## src/rtl/hhmm_timekeeper.sv

```systemverilog
`default_nettype none
// +--------------------------------------------------------------------------+
// | hhmm_timekeeper: BCD HH:MM:SS time of day with debounced set buttons      |
// | Revision: 1.0                                                             |
// +--------------------------------------------------------------------------+
module hhmm_timekeeper #(
  parameter int unsigned TICK_DIV  = 50000000,
  parameter int unsigned DB_CYCLES = 500000
) (
  input  logic       clk,
  input  logic       reset,
  input  logic       btn_mode,
  input  logic       btn_inc,
  output logic [3:0] h10,
  output logic [3:0] h01,
  output logic [3:0] m10,
  output logic [3:0] m01,
  output logic [3:0] s10,
  output logic [3:0] s01,
  output logic [1:0] mode,
  output logic       blink,
  output logic       sec_pulse
);

  localparam int unsigned     c_PW        = (TICK_DIV > 1) ? $clog2(TICK_DIV) : 1;
  localparam int unsigned     c_DW        = $clog2(DB_CYCLES + 1);
  localparam logic [c_PW-1:0] c_TICK_LAST = c_PW'(TICK_DIV - 1);
  localparam logic [c_PW-1:0] c_HALF      = c_PW'(TICK_DIV / 2);
  localparam logic [c_DW-1:0] c_DB_LAST   = c_DW'(DB_CYCLES - 1);

  typedef enum logic [1:0] {
    ST_RUN     = 2'b00,
    ST_SET_HR  = 2'b01,
    ST_SET_MIN = 2'b10
  } state_t;

  logic [1:0] w_btn_raw;
  logic [1:0] w_evt;
  logic       w_mode_evt;
  logic       w_inc_evt;

  assign w_btn_raw = {btn_inc, btn_mode};

  // Each button: 2-FF synchronizer, then a counter that must see the new level
  // for DB_CYCLES consecutive cycles before the stable level follows it.
  generate
    for (genvar gi = 0; gi < 2; gi++) begin : g_btn
      logic            r_s1;
      logic            r_s2;
      logic            r_stable;
      logic            r_evt;
      logic [c_DW-1:0] r_cnt;

      always_ff @(posedge clk or negedge reset) begin
        if (!reset) begin
          r_s1     <= 1'b0;
          r_s2     <= 1'b0;
          r_stable <= 1'b0;
          r_evt    <= 1'b0;
          r_cnt    <= '0;
        end else begin
          r_s1  <= w_btn_raw[gi];
          r_s2  <= r_s1;
          r_evt <= 1'b0;
          if (r_s2 == r_stable) begin
            r_cnt <= '0;
          end else if (r_cnt == c_DB_LAST) begin
            r_stable <= r_s2;
            r_cnt    <= '0;
            r_evt    <= r_s2;
          end else begin
            r_cnt <= r_cnt + c_DW'(1);
          end
        end
      end

      assign w_evt[gi] = r_evt;
    end
  endgenerate

  assign w_mode_evt = w_evt[0];
  assign w_inc_evt  = w_evt[1];

  function automatic logic [7:0] f_hour_inc(input logic [3:0] t, input logic [3:0] u);
    if (t >= 4'd2 && u >= 4'd3) return 8'h00;
    else if (u >= 4'd9)         return {t + 4'd1, 4'd0};
    else                        return {t, u + 4'd1};
  endfunction

  function automatic logic [7:0] f_sexa_inc(input logic [3:0] t, input logic [3:0] u);
    if (u >= 4'd9) return (t >= 4'd5) ? 8'h00 : {t + 4'd1, 4'd0};
    else           return {t, u + 4'd1};
  endfunction

  state_t          r_state, w_state_next;
  logic [c_PW-1:0] r_presc, w_presc_next;
  logic            w_tick;
  logic [3:0]      r_h10, r_h01, r_m10, r_m01, r_s10, r_s01;
  logic [3:0]      w_h10, w_h01, w_m10, w_m01, w_s10, w_s01;
  logic            w_sec;
  logic            r_sec;
  logic            r_blink;

  assign w_tick = (r_presc == c_TICK_LAST);

  always_comb begin
    w_state_next = r_state;
    case (r_state)
      ST_RUN:     if (w_mode_evt) w_state_next = ST_SET_HR;
      ST_SET_HR:  if (w_mode_evt) w_state_next = ST_SET_MIN;
      ST_SET_MIN: if (w_mode_evt) w_state_next = ST_RUN;
      default:    w_state_next = ST_RUN;
    endcase
  end

  // Leaving SET_MIN restarts the second so a full second elapses before the first tick.
  always_comb begin
    w_presc_next = r_presc + c_PW'(1);
    if ((r_state == ST_SET_MIN && w_mode_evt) || w_tick) w_presc_next = '0;
  end

  always_comb begin
    w_h10 = r_h10;
    w_h01 = r_h01;
    w_m10 = r_m10;
    w_m01 = r_m01;
    w_s10 = r_s10;
    w_s01 = r_s01;
    w_sec = 1'b0;
    if (r_state == ST_RUN && w_tick && !w_mode_evt) begin
      w_sec          = 1'b1;
      {w_s10, w_s01} = f_sexa_inc(r_s10, r_s01);
      if (r_s10 >= 4'd5 && r_s01 >= 4'd9) begin
        {w_m10, w_m01} = f_sexa_inc(r_m10, r_m01);
        if (r_m10 >= 4'd5 && r_m01 >= 4'd9) {w_h10, w_h01} = f_hour_inc(r_h10, r_h01);
      end
    end else if (r_state == ST_SET_HR && w_inc_evt && !w_mode_evt) begin
      {w_h10, w_h01} = f_hour_inc(r_h10, r_h01);
    end else if (r_state == ST_SET_MIN && w_inc_evt && !w_mode_evt) begin
      {w_m10, w_m01} = f_sexa_inc(r_m10, r_m01);
    end else if (r_state == ST_SET_MIN && w_mode_evt) begin
      w_s10 = 4'd0;
      w_s01 = 4'd0;
    end
  end

  always_ff @(posedge clk or negedge reset) begin
    if (!reset) begin
      r_state <= ST_RUN;
      r_presc <= '0;
      r_h10   <= 4'd0;
      r_h01   <= 4'd0;
      r_m10   <= 4'd0;
      r_m01   <= 4'd0;
      r_s10   <= 4'd0;
      r_s01   <= 4'd0;
      r_sec   <= 1'b0;
      r_blink <= 1'b0;
    end else begin
      r_state <= w_state_next;
      r_presc <= w_presc_next;
      r_h10   <= w_h10;
      r_h01   <= w_h01;
      r_m10   <= w_m10;
      r_m01   <= w_m01;
      r_s10   <= w_s10;
      r_s01   <= w_s01;
      r_sec   <= w_sec;
      r_blink <= (w_state_next == ST_SET_HR || w_state_next == ST_SET_MIN) &&
                 (w_presc_next < c_HALF);
    end
  end

  assign h10       = r_h10;
  assign h01       = r_h01;
  assign m10       = r_m10;
  assign m01       = r_m01;
  assign s10       = r_s10;
  assign s01       = r_s01;
  assign mode      = r_state;
  assign blink     = r_blink;
  assign sec_pulse = r_sec;

endmodule
`default_nettype wire

```

## config.mk

```make
export PLATFORM = asap7
export DESIGN_NAME = hhmm_timekeeper
export DESIGN_NICKNAME = d
export VERILOG_FILES = /design/src/rtl/hhmm_timekeeper.sv
export SDC_FILE = /design/constraint.sdc
export NUM_CORES = 1
export LEC_CHECK = 0
export BUFFER_PORTS_ARGS = -buffer_cell BUFx2_ASAP7_75t_R
export CAP_MARGIN = 20
export CORE_ASPECT_RATIO = 1.5
export CORE_MARGIN = 1.5
export CORE_UTILIZATION = 50
export CORNER = WC
export DETAILED_ROUTE_END_ITERATION = 16
export PLACE_DENSITY = 0.65
export SLEW_MARGIN = 5
export SYNTH_ARGS = -nofsm -noshare
export SYNTH_HDL_FRONTEND = slang
export SYNTH_SLANG_ARGS = --single-unit
export TNS_END_PERCENT = 50
```

## constraint.sdc

```tcl
# times in ps, capacitances in fF
create_clock -name clk -period 1320 [get_ports clk]
set_input_delay 198 -clock clk [delete_from_list [all_inputs] [get_ports clk]]
set_output_delay 198 -clock clk [all_outputs]
set_load 5 [all_outputs]
```

---- Word-level counts from Yosys, hierarchy flattened ----
Index checks and enable logic that the tools add are counted.
storage, ports and cells
  register bits ........................... 100
  input port bits ......................... 4
  output and inout port bits .............. 28
cells by class
  $add $sub $neg .......................... 9
  $lt $le $gt $ge ......................... 8
  equality and inequality tests ........... 14
  mux-type cells .......................... 41
  bitwise logic cells ..................... 2
  reduce and logical (&&, ||, !) cells .... 24
operators by type and width
  kind                                                                number
  2-to-1 mux 4 bit                                                    21
  2-to-1 mux 19 bit                                                   4
  2-to-1 mux 8 bit                                                    6
  adder 19 x 1 -> 19 bit (second input constant)                      2
  == test 19 bit (second input constant)                              2
  adder 26 x 1 -> 26 bit (second input constant)                      1
  == test 26 bit (second input constant)                              1
  < comparator 26 x 25 -> 1 bit (second input constant)               1
  2-to-1 mux 26 bit                                                   1
  adder 4 x 1 -> 4 bit (second input constant)                        6
  greater-or-equal comparator 4 bit (second input constant)           3
  logical AND 1 bit                                                   11
  AND reduction 3 bit                                                 3
  greater-or-equal comparator 4 x 2 -> 1 bit (second input constant)  2
  greater-or-equal comparator 4 x 3 -> 1 bit (second input constant)  2
  2-to-1 mux 2 bit                                                    3
  inequality test 2 x 1 -> 1 bit (second input constant)              3
  one-hot mux 2 bit (3 select lines)                                  1
  nonzero test 2 bit                                                  3
  2-to-1 mux 1 bit                                                    5
  == test 2 x 1 -> 1 bit (second input constant)                      2
  == test 2 bit (second input constant)                               2
  inequality test 2 bit (second input constant)                       2
  AND reduction 2 bit                                                 2
  6 further kinds                                                     9

---- Logic depth before layout (Yosys ltp) ----
Gate-level depths: netlist (run 1).
  word-level depth ........................ 6
  gate-level depth with buffers ........... 10
  mapped depth without buffers ............ 7

---- Worst setup path before layout (run 1) ----
No wires, ideal clock.
  path type ............................... register -> register
  start point ............................. reg g_btn[1].r_cnt[0]
  end point ............................... reg g_btn[1].r_cnt[18]
  library setup time ...................... 33.7 ps
  arrival ................................. 628.1 ps
  data required time ...................... 1286.3 ps
  path slack .............................. 658.2 ps
  cell stages (with the launch flop) ...... 8
  buffers on the path ..................... 0
  path through ............................ DFFASRHQNx1 OR5x2 OR4x2 OR5x2 OR5x2 OR3x1 XOR2x2 AND2x4
between the ends
  cells in the longest elaborated chain, start to end .. 3
ends and longest elaborated chain
  item                                                             RTL line  source
  start, declared                                                  52        logic [c_DW-1:0] r_cnt;
  start signal, assigned                                           72        r_cnt <= r_cnt + c_DW'(1);
  adder 19 x 1 -> 19 bit / == test 19 bit (equally long branches)  72, 67
  2-to-1 mux 19 bit *                                              67        end else if (r_cnt == c_DB_LAST) begin
  2-to-1 mux 19 bit *                                              65        if (r_s2 == r_stable) begin
Every way passes the cells marked *; elsewhere a longest branch is shown, timed or not.
A chain may end at the register's enable or synchronous reset.

---- Worst setup path after layout (run 1) ----
Same ends and word-level chain as after synthesis.

==> reports/metrics.yaml, run 1 <==
max-slew-margin-rel_pct: 19.9
place.gp.congestion: 0.525
drv_slew: 0
syn_inst: 493
setup_viol: 0
synth_cell_types: 35
max_freq_mhz: 1460
power_leakage_nw: 868
p_per_area_nw_per_um2: 1060
n_antenna_cell: 0
maxCapViolCount: 0
syn-cell-area_um2: 73.1
grt_pass1_wl_um: 2070
dr_total_vias: 4775
postCtsSetupBuffers: 0
cts_resized: 0
hold_path_end: "g_btn[0].r_s2"
syn_area_per_cell_um2: 0.148
drive_gt1_share_pct: 21.7
path_max_fanout: 6
synth_top_cell_area_share_pct: 49.8
nNetsFinal: 613
numCtsBuffers: 9
worstRegToRegCells: 7
grt_pass1_vias: 4470
outcome: "complete, no violations"
min_from: "g_btn[0].r_s1"
fin_crit_ps: 686
io_buffers: 27
grt_overflow_total: 0
synth_area_leader_cell: "DFFASRHQNx1"
hold_violations: 0
ff2ff_setup_slack_ps: 634
cts-root-buf: "BUFx4"
whs_path_depth: 1
wl_m4_um: 63
cts_sinks: 96
setup.worst_path.class: "reg -> reg"
yosysWarnings: 1
pin_count: 32
wl_m3_um: 674
worst_slew_pin_slew_ps: 256
core-area_um2: 143
finalCritPeriodShare_pct: 52.0
hold_class: "reg -> reg"
grt_usage_pct: 6.61
yosysSeqAreaShare_pct: 49.8
multi_input_area_um2: 32.7
syn_to_final_growth_pct: 13.7
cts_tree: "built"
wl_per_cell_um: 1.67
ys_seq_elements: 96
synth_flop_cell: "DFFASRHQNx1"
fin_skew_ps: 7.90
cts_max_level: 3
yosys-top-cells-area: "DFFASRHQNx1 (50%), AND3x1 (5.9%), OR3x1 (4.1%)"
grt_max_degree: 59
rsz0062_at_grt: "no"
tns_ps: 0
seq_area_um2: 36.4
die_area_um2: 229
fillers: 800
peakVddDrop_uv: 506
drt-total-wl_um: 1200
cp.arrival_ps: 757
drtAntennaViolNets: 0
die_h_um: 17.8
worstReg2RegStart: "g_btn[1].r_cnt[0]"
crit_required_ps: 1391
hpwl_um: 875
cts_hold_buf: 0
m2_length_um: 445
fp-row-count: 54
clk_pin_slew_worst_paths_ps: 40
start_util_pct: 51.0
endpoint_kind: "register"
drt-vias-per-instance: 6.61
first_pass_iters: 4
clk_latency_ps: 96
rr_endpoint: "g_btn[1].r_cnt[18]"
cp-start-kind: "register"
cts_buffer_depth: 2
drtIter0Drc: 95
p_total_mw: 0.0884
ys_async_sr_fraction_pct: 100
die_w_um: 12.9
drc: 0
-- cells in the final DEF (no fill, tap or decap), drive strengths merged, types with 14 or more instances in the layout --
master,netlist,routed
AND2,18,18
NAND2,33,33
OAI21,20,20
OR3,34,34
AO21,19,19
DFFASRHQN,96,96
NOR2,18,18
OR5,14,14
INV,56,58
BUF,21,42
OR2,20,20
OA21,17,17
TIEHI,1,96
AND3,49,49
-- layout make-up --
type / instances / share of cell area, %
Multi-Input combinational cell: 318 / 39.3
Tap cell: 108 / 3.79
Clock inverter: 2 / 0.228
Clock buffer: 14 / 2.26
Inverter: 56 / 2.95
Timing Repair Buffer: 28 / 2.49
Tie cell: 100 / 5.26
Sequential cell: 96 / 43.8
-- Yosys cell counts (all sizes together), types with 2 or more instances --
library cell  instances
XNOR2                 9
OR5                  14
AND5                  6
OR3                  34
BUF                  21
NAND2                33
DFFASRHQN            96
AND3                 49
NOR2                 18
AO21                 19
OR2                  20
AOI211                2
AND4                 12
INV                  56
AOI21                 6
XOR2                 13
AND2                 18
OA21                 17
OA211                 5
OR4                  13
NOR3                  3
OAI21                20
-- logic make-up after synthesis --
| group | count (synthesis) | share of synthesized area [%] |
|---|---|---|
| compound gates | 75 | 11.4 |
| xor+xnor | 22 | 4.83 |
| other cells | 2 | 0.120 |
| simple gates | 221 | 28.4 |
| flops | 96 | 49.8 |
| buf+inv | 77 | 5.44 |
-- critical path, cell delays in order (launching register included) --
cell and delay, ps:
DFFASRHQNx1 124, OR5x2 111, OR4x2 87, OR5x2 101, OR5x2 103, OR3x1 56, XOR2x2 54, AND2x4 26
-- registers in the layout, indices dropped and copies added, names as in the netlist, 2 cells and up --
signal	count
g_btn.r_cnt	38
r_presc	26
h01	4
m01	4
s01	4
m10	3
s10	3
g_btn.r_evt	2
g_btn.r_s1	2
g_btn.r_s2	2
g_btn.r_stable	2
h10	2
mode	2
-- power breakdown --
group	internal, mW	leakage, nW	switching [mW]
registers	0.0386	180	0.000539
clock network	0.0217	37.4	0.0219
logic	0.000959	650	0.00391
-- through the flow --
stage / utilization (%) / cell area, um^2 / worst slack (ps) / hold WS [ps] / std cells
finish: 58.0 / 83.2 / 634 / 67.7 / 722
global route: 58.0 / 83.2 / 625 / 69.5 / 722
CTS: 58.0 / 83.2 / 635 / 67.9 / 722
detailed placement: 56.6 / 81.1 / 638 / 68.8 / 706
global placement: 56.6 / 81.1 / 646 / 67.6 / 706
floorplan: - / 77.4 / 658 / 67.2 / 591
-- worst max path at each step --
stage / from / end / slack [ps] / cells after the start
2_1_floorplan: g_btn[1].r_cnt[0] / g_btn[1].r_cnt[18] / 658 / 7
3_5_place_dp: g_btn[1].r_cnt[0] / g_btn[1].r_cnt[18] / 638 / 7
5_1_grt: g_btn[1].r_cnt[0] / g_btn[1].r_cnt[18] / 625 / 7
3_3_place_gp: g_btn[1].r_cnt[0] / g_btn[1].r_cnt[18] / 646 / 7
6_report: g_btn[1].r_cnt[0] / g_btn[1].r_cnt[18] / 634 / 7
4_1_cts: g_btn[1].r_cnt[0] / g_btn[1].r_cnt[18] / 635 / 7
-- layer usage --
| layer | share of wire (%) | track usage [%] | vias to the layer above |
|---|---|---|---|
| M3 | 56 | 15.1 | 201 |
| M4 | 5.2 | 1.36 | 27 |
| M5 | 1.7 | 1.54 | 0 |
| M2 | 37 | 13.8 | 2726 |
| M1 | - | - | 1821 |
| M7 | 0 | 0 | - |
| M6 | 0 | 0 | 0 |
Power figures use the tool's default switching activity.
==> run 2, diff against run 1 <==
==> constraint.sdc (replaced) <==
# times in ps, capacitances in fF
create_clock -name clk -period 680 [get_ports clk]
set_input_delay 102 -clock clk [delete_from_list [all_inputs] [get_ports clk]]
set_output_delay 102 -clock clk [all_outputs]
set_load 5 [all_outputs]
==> run 2 against run 1 <==
Clock power grew 70%. Via count decreased by 2.2%. Design area is 0.47% higher. Core utilization up 0.27 points. Largest cell class unchanged.
==> reports/metrics.yaml, run 2 (same netlist as run 1, synthesis figures left out) <==
outcome: "complete, no violations"
worstRegToRegCells: 7  # unchanged
rr_endpoint: "g_btn[1].r_cnt[18]"
max_freq_mhz: 1530  # +5.0%
p_int_mw: 0.110  # +80%
cts-root-buf: "BUFx4"
multi_input_area_um2: 32.7  # unchanged
tns_ps: 0  # unchanged
fp-row-count: 54  # unchanged
power_leakage_nw: 875  # +0.77%
grt_max_degree: 73  # +24%
largest_register_ffs: 38  # unchanged
fillers: 810  # +1.3%
path_max_fanout: 5  # -1
n_antenna_cell: 0  # unchanged
p_switching_mw: 0.0496  # +88%
postCtsSetupBuffers: 0  # unchanged
drtAntennaViolNets: 0  # unchanged
cp-start-kind: "register"
nNetsFinal: 624  # +1.8%
wl_per_cell_um: 1.64  # -1.6%
min_from: "btn_inc"
hpwl_um: 883  # +0.87%
die_h_um: 17.8  # unchanged
worst_slew_pin_slew_ps: 251  # -5.31 ps
worstReg2RegStart: "g_btn[1].r_cnt[2]"
cp.arrival_ps: 722  # -35 ps
drt-vias-per-instance: 6.39  # -3.4%
largestRegisters: "g_btn.r_cnt (38), r_presc (26)"
p_total_mw: 0.161  # +82%
drtIter0Drc: 155  # +63%
comb_power_share_pct: 6.8  # +0.6 points
hold_class: "in -> reg"
drt-total-wl_um: 1200  # -0.33%
pwr-share-clk_pct: 46.1  # -3.2 points
cts_tree: "built"
grt_pass1_wl_um: 2030  # -1.9%
cts_max_level: 3  # unchanged
clk_pin_slew_worst_paths_ps: 39  # -2 ps
syn_to_final_growth_pct: 14.3
pin_count: 32  # unchanged
setup.worst_path.class: "reg -> reg"
numCtsBuffers: 9  # unchanged
drc: 0  # unchanged
peakVddDrop_uv: 854  # +69%
io_buffers: 27  # unchanged
die_area_um2: 229  # unchanged
timing.critical_path.to: "g_btn[1].r_cnt[18]"
clk_latency_ps: 94  # -2 ps
whs_path_depth: 2  # +1
core-area_um2: 143  # unchanged
grt_usage_pct: 6.50  # -0.11 points
seq_area_um2: 36.4  # unchanged
maxCapViolCount: 0  # unchanged
drive_gt1_share_pct: 22.8  # +1.1 points
first_pass_iters: 4  # unchanged
final_util_pct: 58.3  # +0.27 points
fin_crit_ps: 653  # -33.0 ps
start_util_pct: 51.0  # unchanged
cts_sinks: 96  # unchanged
cts_hold_buf: 0  # unchanged
final_cell_mix: "DFFASRHQNx1 (96), TIEHIx1 (96), INVx1 (56)"
grt_overflow_total: 0  # unchanged
ff2ff_setup_slack_ps: 27  # -607 ps
cts_buffer_depth: 2  # unchanged
dr_total_vias: 4671  # -2.2%
grt_pass1_vias: 4461  # -0.20%
rsz0062_at_grt: "no"
max-slew-margin-rel_pct: 21.6  # +1.7 points
p_per_area_nw_per_um2: 1920  # +81%
cp-startpoint: "g_btn[1].r_cnt[2]"
switching_share_pct: 30.8  # +1.1 points
setup_viol: 0  # unchanged
largest_register: "g_btn.r_cnt"
hold_violations: 0  # unchanged
die_w_um: 12.9  # unchanged
fin_skew_ps: 7.43  # -0.468 ps
cts_resized: 0  # unchanged
crit_required_ps: 749  # -642 ps
finalCritPeriodShare_pct: 96.0  # +44 points
endpoint_kind: "register"
seq_power_share_pct: 47.1  # +2.7 points
place.gp.congestion: 0.519  # -1.2%
drv_slew: 0  # unchanged
-- run 2: metal layers --
metal	share of wire (%)	wire (um)	up-vias	GRT usage, %
M7	0	0	-	0
M6	0	0	0	0
M5	1.6	19	0	1.54
M4	4.6	55	28	1.55
M3	57	679	159	14.6
M2	37	446	2643	13.6
M1	-	-	1841	-
-- run 2: final cells by class --
| cell class | count | share of cell area (%) |
|---|---|---|
| Clock buffer | 12 | 1.80 |
| Clock inverter | 2 | 0.174 |
| Inverter | 56 | 2.93 |
| Multi-Input combinational cell | 318 | 39.1 |
| Sequential cell | 96 | 43.6 |
| Tap cell | 108 | 3.77 |
| Tie cell | 100 | 5.23 |
| Timing Repair Buffer | 39 | 3.45 |
-- run 2: worst min-delay path by stage --
stage | end
after floorplan | g_btn[0].r_s2
after global placement | g_btn[0].r_s2
after detailed placement | g_btn[0].r_s2
after CTS | g_btn[1].r_s1
after global routing | g_btn[1].r_s1
final | g_btn[1].r_s1
-- run 2: critical path, cell delays in order, from the launching register on --
cell and delay, ps:
DFFASRHQNx1 111, OR5x2 92, OR4x2 84, OR5x2 101, OR5x2 103, OR3x1 57, XOR2x2 54, AND2x4 26
-- run 2: power by group through the flow --
stage          Clock [mW]  Combinational [mW]  Sequential [mW]
2_1_floorplan           0             0.00720           0.0784
3_3_place_gp            0              0.0106           0.0782
3_5_place_dp            0              0.0107           0.0782
4_1_cts            0.0756              0.0107           0.0757
5_1_grt            0.0794              0.0118           0.0757
6_report           0.0742              0.0109           0.0757
-- run 2: stage by stage --
step                      hold WS (ps)  setup WS [ps]  area (um^2)  cells
after floorplan                   67.2           18.2         77.4    591
after global placement            68.4           36.8         81.8    715
after detailed placement          67.6           34.4         81.8    715
after CTS                         1.72           30.7         83.4    729
after global routing              22.9           18.3         83.6    731
final                             31.6           27.1         83.6    731
==> run 3, diff against run 2 <==
==> constraint.sdc (replaced) <==
# times in ps, capacitances in fF
create_clock -name clk -period 615 [get_ports clk]
set_input_delay 92.25 -clock clk [delete_from_list [all_inputs] [get_ports clk]]
set_output_delay 92.25 -clock clk [all_outputs]
set_load 5 [all_outputs]
==> run 3 against run 2 <==
Sequential power up 10%. Highest routed layer unchanged. Critical endpoint unchanged. Largest cell class unchanged. Critical path type unchanged. Global-route usage up 0.33 points. Clock power up 3.9%.
==> reports/metrics.yaml, run 3 (same netlist as run 1, synthesis figures left out) <==
drt-total-wl_um: 1250  # +3.9%
fp-row-count: 54  # unchanged
power_leakage_nw: 894  # +2.2%
cts_sinks: 96  # unchanged
finalCritPeriodShare_pct: 97.5  # +1.5 points
drtAntennaViolNets: 0  # unchanged
grt_pass1_vias: 4705  # +5.5%
wl_per_cell_um: 1.67  # +1.7%
pin_count: 32  # unchanged
pwr-share-clk_pct: 44.5  # -1.6 points
p_switching_mw: 0.0604  # +22%
cts_tree: "built"
drt-vias-per-instance: 6.49  # +1.6%
final_util_pct: 59.0  # +0.67 points
cts_resized: 0  # unchanged
grt_usage_pct: 6.83  # +0.33 points
setup.worst_path.class: "reg -> reg"
drtIter0Drc: 104  # -33%
maxCapViolCount: 0  # unchanged
p_per_area_nw_per_um2: 2050  # +6.4%
peakVddDrop_uv: 912  # +6.7%
grt_overflow_total: 0  # unchanged
dr_total_vias: 4849  # +3.8%
core-area_um2: 143  # unchanged
drv_slew: 0  # unchanged
grt_max_degree: 64  # -12%
comb_power_share_pct: 7.3  # +0.5 points
clk_latency_ps: 97  # +4 ps
clk_pin_slew_worst_paths_ps: 43  # +5 ps
cp-start-kind: "register"
die_area_um2: 229  # unchanged
switching_share_pct: 34.9  # +4.1 points
final_cell_mix: "DFFASRHQNx1 (96), TIEHIx1 (96), INVx1 (56)"
n_antenna_cell: 0  # unchanged
whs_ps: 18.4  # -13.3 ps
cp.arrival_ps: 671  # -51 ps
place.gp.congestion: 0.537  # +3.5%
cts_buffer_depth: 2  # unchanged
cts_hold_buf: 2  # +2
tns_ps: 0  # unchanged
largest_register_ffs: 38  # unchanged
start_util_pct: 51.0  # unchanged
outcome: "complete, no violations"
numCtsBuffers: 9  # unchanged
largest_register: "g_btn.r_cnt"
die_h_um: 17.8  # unchanged
nNetsFinal: 638  # +2.2%
cts_max_level: 3  # unchanged
drive_gt1_share_pct: 24.7  # +1.9 points
hold_violations: 0  # unchanged
p_int_mw: 0.112  # +1.3%
crit_required_ps: 687  # -62 ps
max-slew-margin-rel_pct: 30.6  # +9.0 points
rsz0062_at_grt: "no"
hpwl_um: 907  # +2.8%
max_freq_mhz: 1670  # +8.9%
fin_area_um2: 84.5  # +1.2%
die_w_um: 12.9  # unchanged
first_pass_iters: 3  # -1
largestRegisters: "g_btn.r_cnt (38), r_presc (26)"
setup_viol: 0  # unchanged
drc: 0  # unchanged
syn_to_final_growth_pct: 15.6
hold_class: "in -> reg"
endpoint_kind: "register"
seq_power_share_pct: 48.2  # +1.1 points
fin_crit_ps: 599  # -53.4 ps
io_buffers: 27  # unchanged
grt_pass1_wl_um: 2120  # +4.7%
worst_slew_pin_slew_ps: 222  # -28.8 ps
placed_area_um2: 82.8  # +1.3%
path_max_fanout: 4  # -1
fin_skew_ps: 9.42  # +1.99 ps
cts-root-buf: "BUFx4"
postCtsSetupBuffers: 0  # unchanged
==> run 3: cell count changes in the layout (fill, tap and decap cells not counted), sizes merged <==
cell,before,now
INV,58,62
BUF,51,63
==> run 3: layout make-up <==
class	count	area (um^2)
timing repair buffer	53	3.97
fill	801	58.8
multi-input combinational	318	32.7
clock inverter	6	0.539
clock buffer	10	0.991
tie	100	4.37
inverter	56	2.45
sequential	96	36.4
tap	108	3.15
==> run 3: worst paths after layout <==
check	endpoint	cells past startpoint	slack, ps	startpoint
min in group asynchronous	h01[2]	1	35	reset
min	g_btn[0].r_s1	2	18	btn_mode
max in group asynchronous	g_btn[1].r_cnt[14]	2	423	reset
max	g_btn[1].r_cnt[18]	7	16	g_btn[1].r_cnt[4]
min reg2reg	g_btn[1].r_s2	1	67	g_btn[1].r_s1
max reg2reg	g_btn[1].r_cnt[18]	7	16	g_btn[1].r_cnt[4]
==> run 3: worst max-delay path, cell delays in order, from the launching register on <==
cell and delay, ps:
DFFASRHQNx1 104, OR5x2 92, OR4x2 70, OR5x2 90, OR5x2 85, OR3x1 54
XOR2x2 53, AND2x4 26
==> run 3: stage by stage <==
step | setup slack, ps | std cells | power, mW
after global routing | 6.94 | 747 | 0.180
final | 15.6 | 747 | 0.173
after CTS | 15.0 | 747 | 0.174
after detailed placement | 21.0 | 729 | 0.0986
after global placement | 24.6 | 729 | 0.0985
after floorplan | -24.2 | 591 | 0.0946
==> run 3: per-layer routing <==
metal,vias to the layer above,GRT usage (%),wire length (um),share of wire (%)
M1,1871,-,-,-
M2,2766,14.0,448,36
M3,179,15.6,714,57
M4,33,1.32,58,4.7
M5,0,2.03,26,2.1
M6,0,0,0,0
M7,-,0,0,0
==> run 3: power groups by stage <==
stage	clock network (mW)	logic, mW	registers, mW
CTS	0.0780	0.0125	0.0835
finish	0.0771	0.0126	0.0834
detailed placement	0	0.0123	0.0863
floorplan	0	0.00789	0.0867
global route	0.0830	0.0137	0.0835
global placement	0	0.0122	0.0862
